$ cat src/rtl/cpu_pkg.sv
// Shared CPU definitions: reset/bubble constants, fetch FSM encoding,
// opcode constants and small address helpers.
package cpu_pkg;

    localparam logic [31:0] RESET_PC = 32'h0000_0000;
    localparam logic [31:0] NOP_INST = 32'h0000_0000;

    localparam logic [5:0] OP_LW  = 6'b100011;
    localparam logic [5:0] OP_BEQ = 6'b000100;
    localparam logic [5:0] OP_J   = 6'b000010;

    typedef enum logic [1:0] {
        BOOT = 2'd0,
        RUN  = 2'd1,
        MISS = 2'd2
    } fetch_state_t;

    function automatic logic [31:0] pc_align(input logic [31:0] a);
        return {a[31:2], 2'b00};
    endfunction

endpackage

$ cat src/rtl/if_id_stage_pc_reg.sv
// 32-bit program counter register with load enable.
// Asynchronous active-low reset to RESET_VAL.
module pc_reg #(
    parameter logic [31:0] RESET_VAL = 32'h0000_0000
) (
    input  logic        clk_i,
    input  logic        rst_i,
    input  logic        load_i,
    input  logic [31:0] d_i,
    output logic [31:0] q_o
);

    always_ff @(posedge clk_i or negedge rst_i) begin
        if (!rst_i) begin
            q_o <= RESET_VAL;
        end else if (load_i) begin
            q_o <= d_i;
        end
    end

endmodule

$ cat src/rtl/if_id_stage.sv
// Fetch front end: PC, next-PC select, IF/ID register and
// saturating stall counter.
module if_id_stage #(
    parameter logic [31:0] RESET_PC = cpu_pkg::RESET_PC,
    parameter logic [31:0] NOP_INST = cpu_pkg::NOP_INST,
    parameter int          CNT_W    = 16
) (
    input  logic             clk_i,
    input  logic             rst_i,
    input  logic             hd_i,
    input  logic             redirect_i,
    input  logic [31:0]      redirect_pc_i,
    output logic [31:0]      imem_addr_o,
    input  logic [31:0]      imem_inst_i,
    input  logic             imem_valid_i,
    output logic [31:0]      pc_o,
    output logic [31:0]      inst_o,
    output logic             valid_o,
    output logic [CNT_W-1:0] stall_cnt_o
);

    import cpu_pkg::*;

    fetch_state_t state_q;
    logic [31:0]  pc_q;
    logic [31:0]  pc_d;
    logic [31:0]  pc_inc;
    logic         pc_load;
    logic         active;
    logic         do_redir;
    logic         do_stall;
    logic         do_fetch;

    assign imem_addr_o = pc_q;
    assign pc_inc      = pc_q + 32'd4;
    assign active      = (state_q != BOOT);

    // Mutually exclusive actions, redirect > stall > fetch.
    assign do_redir = active && redirect_i;
    assign do_stall = active && !redirect_i && hd_i;
    assign do_fetch = active && !redirect_i && !hd_i && imem_valid_i;

    always_comb begin
        pc_load = 1'b0;
        pc_d    = pc_q;
        unique case (1'b1)
            do_redir: begin
                pc_load = 1'b1;
                pc_d    = pc_align(redirect_pc_i);
            end
            do_fetch: begin
                pc_load = 1'b1;
                pc_d    = pc_inc;
            end
            default: ;
        endcase
    end

    pc_reg #(
        .RESET_VAL(RESET_PC)
    ) u_pc_reg (
        .clk_i (clk_i),
        .rst_i (rst_i),
        .load_i(pc_load),
        .d_i   (pc_d),
        .q_o   (pc_q)
    );

    always_ff @(posedge clk_i or negedge rst_i) begin
        if (!rst_i) begin
            state_q     <= BOOT;
            pc_o        <= 32'h0;
            inst_o      <= NOP_INST;
            valid_o     <= 1'b0;
            stall_cnt_o <= '0;
        end else if (!active) begin
            state_q <= RUN;
        end else begin
            unique case (1'b1)
                do_redir: begin
                    pc_o    <= 32'h0;
                    inst_o  <= NOP_INST;
                    valid_o <= 1'b0;
                    state_q <= RUN;
                end
                do_stall: begin
                    if (stall_cnt_o != {CNT_W{1'b1}}) begin
                        stall_cnt_o <= stall_cnt_o + 1'b1;
                    end
                end
                do_fetch: begin
                    pc_o    <= pc_inc;
                    inst_o  <= imem_inst_i;
                    valid_o <= 1'b1;
                    state_q <= RUN;
                end
                default: begin
                    pc_o    <= 32'h0;
                    inst_o  <= NOP_INST;
                    valid_o <= 1'b0;
                    state_q <= MISS;
                end
            endcase
        end
    end

endmodule

$ cat config.mk
export PLATFORM = ihp-sg13g2
export DESIGN_NAME = if_id_stage
export DESIGN_NICKNAME = d
export VERILOG_FILES = /design/src/rtl/cpu_pkg.sv /design/src/rtl/if_id_stage_pc_reg.sv /design/src/rtl/if_id_stage.sv
export SDC_FILE = /design/constraint.sdc
export NUM_CORES = 1
export LEC_CHECK = 0
export BUFFER_PORTS_ARGS = -buffer_cell sg13g2_buf_4
export CAP_MARGIN = 15
export CORE_ASPECT_RATIO = 0.75
export CORE_MARGIN = 24
export CORE_UTILIZATION = 36
export DETAILED_ROUTE_END_ITERATION = 10
export GPL_ROUTABILITY_DRIVEN = 1
export PLACE_DENSITY = 0.63
export SYNTH_ARGS = -nofsm -noshare
export SYNTH_HDL_FRONTEND = slang
export SYNTH_SLANG_ARGS = --single-unit
$ cat constraint.sdc
create_clock -name clk_i -period 1.95 [get_ports clk_i]
set_input_delay 0.0975 -clock clk_i [delete_from_list [all_inputs] [get_ports clk_i]]
set_output_delay 0.0975 -clock clk_i [all_outputs]
set_load 0.03 [all_outputs]
==> results of run 1 <==
==> worst min-delay path: cells and delay by family <==
kind                   cells  cell delay, ps
buffers and inverters      1              70
AND/OR/NAND/NOR            2              70
==> registers in the layout, indices dropped and copies added (netlist names) <==
| name | flops |
|---|---|
| valid_o | 1 |
| state_q | 2 |
| inst_o | 32 |
| pc_o | 30 |
| u_pc_reg.q_o | 30 |
| stall_cnt_o | 16 |
==> logic make-up (layout without fill, tap and decap cells) <==
| family | after synthesis | after routing | share of synthesized area |
|---|---|---|---|
| XOR/XNOR | 40 | 40 | 0.0596 |
| flip-flops | 111 | 111 | 0.559 |
| AO/OA/AOI/OAI | 144 | 144 | 0.147 |
| multiplexers | 4 | 4 | 0.00746 |
| buffers and inverters | 95 | 350 | 0.0768 |
| other | 1 | 4 | 0.000746 |
| AND/OR/NAND/NOR | 156 | 156 | 0.149 |
==> cells in the final DEF, fill, tap and decap left out, drive strengths merged, types with 16 or more instances in the layout <==
cell type	n
nor2	28
nand4	16
nand2	43
inv	48
xnor2	25
buf	260
o21ai	60
a21oi	20
dlygate4sd3	42
dfrbpq	111
a22oi	56
==> worst min path at each step <==
stage,from,to,slack (ps)
after CTS,redirect_i,state_q[0],0.8
after detailed placement,imem_inst_i[19],inst_o[19],280
final,redirect_i,state_q[0],20
after global routing,redirect_pc_i[29],u_pc_reg.q_o[29],0.5
after global placement,imem_inst_i[30],inst_o[30],270
after floorplan,rst_i,inst_o[0],190
==> per-layer routing <==
layer   vias to the layer above  track usage  share of wire  wire length [um]
Metal2                     2234        0.175           0.52             13100
Metal5                        -            0              0                 0
Metal4                        0     0.000674          0.014               350
Metal3                       54        0.124           0.46             11700
Metal1                     2494            -              -                 -
==> power breakdown <==
part | switching (mW) | total [mW] | internal [mW]
Sequential | 0.159 | 3.50 | 3.34
Combinational | 0.507 | 0.940 | 0.433
Clock | 0.632 | 1.86 | 1.23
Total | 1.30 | 6.30 | 5.00
==> area by class of cell <==
cell class	count	area [um2]
Timing Repair Buffer	285	3730
Inverter	47	256
Clock inverter	1	5.44
Tie cell	4	29.0
Sequential cell	111	5440
Multi-Input combinational cell	344	3540
Fill cell	1474	12800
Clock buffer	17	749
==> timing repair <==
action,4_1_cts,5_1_grt
setup buffers,0,0
hold endpoints to repair,40,2
hold buffers,40,2
==> through the flow <==
step / power (mW) / utilization
after global routing: 6.50 / 0.519
final: 6.30 / 0.519
after detailed placement: 4.42 / 0.464
after floorplan: 3.96 / -
after global placement: 4.40 / 0.464
after CTS: 6.34 / 0.517
==> results by group, run 1 <==
STA
  – WHS: 15.1 ps
  – Clock skew: roughly 5.1 ps
  – Max Clock Freq: approximately 640 MHz
  – Number of max-fanout violations in the final report: 1
  – Relative slew slack: 0.840
  – Period minus WS final: 1560 ps
  – Setup TNS: 0 ps
  – RSZ-0062 raised after global routing: no
  – Final Max Slew Viols: 0
  – Setup violations, final: 0
  – Final Hold Viols: 0
  – Setup WS post-layout: 395 ps
  – Worst-Margin Slew: between 400 and 500 ps
  – Final period util: 0.798

Run
  – Max_cap viols: 0

Critical path
  – WP depth: 7
  – Required time of the critical path: between 2000 and 2500 ps
  – Slowest cell on crit path: dfrbpq_1
  – Setup slack, reg-to-reg: 390 ps
  – Top cell family by delay on the critical path: simple AND/OR/NAND/NOR gates
  – Reg2reg end: u_pc_reg.q_o[18]
  – Startpoint Class: flip-flop
  – Worst Setup SP: u_pc_reg.q_o[8]
  – Worst-path cell chain: and4_1 > and4_1 > buf_1 > buf_1 > nand4_1 > xor2_1 > o21ai_1
  – Buf+Inv Stages, Crit Path: 2
  – WS Path Type: reg2reg
  – Critical Path AT: between 1500 and 2000 ps
  – CP endpoint: u_pc_reg.q_o[18]
  – FF-to-FF path depth: 7
  – Crit Path Max Fanout: 8
  – CP endpoint kind: flip-flop
  – Worst r2r src: u_pc_reg.q_o[8]
  – Delay of the slowest cell on the worst path: ~270 ps

Clock tree
  – Clock Pin Slew Worst Setup and Hold Paths: roughly 30 ps
  – Clock tree from TritonCTS: built
  – H-tree depth: 4
  – Root Driver: buf_8
  – Clock latency on the worst-skew pair: ~300 ps
  – PostCTS Resize Cnt: 0
  – CTS max path bufs: 2
  – Num Clock Sinks: between 100 and 150
  – TritonCTS Buffers: 17

Floorplan
  – Die Wd: roughly 240 um
  – Core footprint: approximately 27000 um2
  – I/O Pins: ~180
  – Rows: 37
  – Tap cells: 0
  – Initial core utilization: 0.367
  – Area of the die: approximately 45000 um2
  – Die height: 190 um

Final layout
  – Share of cells above drive strength 1: 0.251
  – Final-stage net count: roughly 880
  – P&R area growth vs syn: 41.3%
  – Design Area, Final: 13800 um2
  – Inserted Diodes: 0
  – Final std cells w/o fill: ~810

Synthesis
  – Synth Flop Type: dfrbpq_1
  – Count leader, synth: dfrbpq_1
  – Ys Warns: 1
  – Synth top area share: 0.559
  – Register bit total from synthesis: 111
  – Synth Cell Area: 9740 um2
  – Register area share after synthesis: 0.559
  – Synth Area per Inst: 17.7 um2
  – Commonest cells in the netlist: dfrbpq_1, o21ai_1, a22oi_1, inv_1, nand2_1
  – Synth area leaders: dfrbpq_1, a22oi_1, o21ai_1, xnor2_1, nand2_1
  – Yosys cell types: 30
  – Area leader, netlist: dfrbpq_1
  – Syn Inst Count: 551

Routing
  – Routed vias: roughly 4800
  – Routed Antenna Nets: 0
  – Final wirelength: 25200 um
  – Routed len/inst: approximately 31 um
  – DR pass1 iterations: 4
  – First DRT Iteration DRCs: approximately 240
  – Drc violations: 0
  – Vias per cell: approximately 6

Pwr
  – Peak VDD IR: between 8 and 9 mV
  – Power density over the cells: 458 nW/um2
  – Pleak: approximately 910 nW

Place
  – Dpl hpwl: 20300 um
  – Dpl cells: between 700 and 800
  – Buffers on Ports: between 150 and 200
  – Placed inst area: approximately 12000 um2
  – Setup WS pre-CTS: approximately 410 ps
  – Final GP Congestion: ~0.54

Global route
  – Global-route wire length before repair: ~38000 um
  – Vias in the first global route: slightly above 5000
  – Pin count of the biggest net entering global routing: 17
  – Overall Global Routing Usage: 0.0734
  – Total grt overflow: 0
  – Initial antenna violation count: 0

Min path
  – Hold depth: 3
  – Class of the worst hold path: in2reg

Run status
  – Failing checks: fanout limit
  – Status: complete, but fails checks
Power figures use the tool's default switching activity.
==> run 2: changes to the inputs <==
==> constraint.sdc (replaced) <==
create_clock -name clk_i -period 1.5 [get_ports clk_i]
set_input_delay 0.075 -clock clk_i [delete_from_list [all_inputs] [get_ports clk_i]]
set_output_delay 0.075 -clock clk_i [all_outputs]
set_load 0.03 [all_outputs]
==> results by group, run 2 (synthesis results as in run 1) <==
Run status
  – Status: complete, but fails checks
  – Failing checks: fanout limit

Global route
  – Total grt overflow: 0 (unchanged)
  – Global-route wire length before repair: 39800 um (+5.8%)
  – Initial antenna violation count: 0 (unchanged)
  – Pin count of the biggest net entering global routing: 17 (unchanged)
  – Overall Global Routing Usage: 0.0772 (+0.00383)
  – Vias in the first global route: 5336 (+5.9%)

STA
  – Final Hold Viols: 0 (unchanged)
  – WHS: 15.2 ps (+0.0840 ps)
  – Worst-Margin Slew: 334 ps (-66.2 ps)
  – Relative slew slack: 0.867 (+0.0264)
  – Period minus WS final: 1410 ps (-150 ps)
  – Setup violations, final: 0 (unchanged)
  – Final Max Slew Viols: 0 (unchanged)
  – Clock skew: 3.75 ps (-1.36 ps)
  – Final period util: 0.937 (+0.139)
  – RSZ-0062 raised after global routing: no
  – Number of max-fanout violations in the final report: 1 (unchanged)
  – Setup TNS: 0 ps (unchanged)
  – Max Clock Freq: 712 MHz (+11%)

Routing
  – DR pass1 iterations: 5 (+1)
  – Routed vias: 4910 (+2.7%)
  – Drc violations: 0 (unchanged)
  – First DRT Iteration DRCs: 271 (+14%)
  – Routed len/inst: 31.3 um (+0.75%)
  – Routed Antenna Nets: 0 (unchanged)
  – Vias per cell: 5.85 (-0.99%)
  – Final wirelength: 26300 um (+4.5%)

Final layout
  – Top flop regs: inst_o (32), pc_o (30), u_pc_reg.q_o (30)
  – Max reg flops: 32 (unchanged)
  – Share of cells above drive strength 1: 0.250 (-0.000629)
  – P&R area growth vs syn: 45.3%
  – Commonest non-fill, non-tap cell in the layout: buf_4
  – Final-stage net count: 909 (+3.4%)
  – Inserted Diodes: 0 (unchanged)
  – Largest Register: inst_o
  – Most frequent cells in the layout: buf_4, dfrbpq_1, buf_1, o21ai_1, a22oi_1

Floorplan
  – Area of the die: 45300 um2 (unchanged)
  – Core footprint: 26500 um2 (unchanged)
  – Initial core utilization: 0.367 (unchanged)
  – Tap cells: 0 (unchanged)
  – I/O Pins: 182 (unchanged)
  – Die Wd: 238 um (unchanged)
  – Rows: 37 (unchanged)
  – Die height: 190 um (unchanged)

Place
  – Buffers on Ports: 175 (unchanged)
  – Final GP Congestion: 0.536 (-0.41%)
  – Dpl hpwl: 21000 um (+3.4%)

Clock tree
  – CTS max path bufs: 2 (unchanged)
  – Clock Pin Slew Worst Setup and Hold Paths: 30 ps (about the same)
  – Root Driver: buf_8
  – TritonCTS Buffers: 17 (unchanged)
  – H-tree depth: 4 (unchanged)
  – Clock tree from TritonCTS: built
  – Num Clock Sinks: 111 (unchanged)
  – Clock latency on the worst-skew pair: 300 ps (about the same)

Critical path
  – CP endpoint kind: flip-flop
  – Startpoint Class: flip-flop
  – Worst-path cell chain: nand3_1 > nor4_2 > buf_1 > xor2_1 > a22oi_1 > inv_1
  – Required time of the critical path: 1680 ps (-430 ps)
  – Delay of the slowest cell on the worst path: 280 ps (about the same)
  – Slowest cell on crit path: nand3_1
  – Crit Path Max Fanout: 6 (-2)
  – WS Path Type: reg2reg
  – Critical Path AT: 1590 ps (-130 ps)

Pwr
  – Power density over the cells: 584 nW/um2 (+28%)
  – Pleak: 899 nW (-1.4%)
  – Peak VDD IR: 6.33 mV (-24%)

Run
  – Max_cap viols: 0 (unchanged)

Min path
  – Class of the worst hold path: in2reg
[run 2: worst paths after layout]
path / start / to / slack, ps / cells after the start
max reg2reg: u_pc_reg.q_o[4] / pc_o[14] / 90 / 6
min reg2reg: pc_o[13] / pc_o[13] / 280 / 2
min in group asynchronous: rst_i / inst_o[28] / 380 / 2
min: hd_i / state_q[0] / 20 / 3
max in group asynchronous: rst_i / u_pc_reg.q_o[23] / 640 / 4
max: u_pc_reg.q_o[4] / pc_o[14] / 90 / 6
[run 2: power by group]
group / switching [mW] / internal [mW] / total [mW]
logic: 0.703 / 0.601 / 1.30
clock network: 0.835 / 1.60 / 2.43
registers: 0.187 / 4.34 / 4.52
[run 2: timing repair]
item                                   4_1_cts  5_1_grt
setup buffers                                0        1
gates resized for setup                      0        1
endpoints found under the hold margin       55        2
hold buffers                                52        2
setup endpoints to repair                    0        7
[run 2: critical path: cells and delay by family, from the launching register on]
kind | cells | cell delay (ps)
AO/OA/AOI/OAI | 1 | 80
XOR/XNOR | 1 | 190
buffers and inverters | 2 | 240
flip-flops | 1 | 250
AND/OR/NAND/NOR | 2 | 530
[run 2: routing by layer]
layer	track usage	vias up	routed length (um)
Metal1	-	2559	-
Metal2	0.190	2282	14200
Metal3	0.126	69	11800
Metal4	0	0	295
Metal5	0	-	0
[run 2: final cells by class]
cell class,instances,area [um2]
clock buffers,17,749
clock inverters,1,5.44
fillers,1419,12400
inverters,47,256
multi-input cells,344,3550
flip-flops and latches,111,5440
tie cells,4,29.0
repair buffers,315,4110
[run 2: through the flow]
step	instance area (um2)	setup slack [ps]	utilization	cells	total power, mW
global placement	12500	162	0.471	766	5.76
detailed placement	12500	108	0.471	766	5.78
global route	14100	1.06	0.533	839	8.53
floorplan	9760	166	-	554	5.15
finish	14100	95.0	0.533	839	8.26
CTS	14100	109	0.532	836	8.31
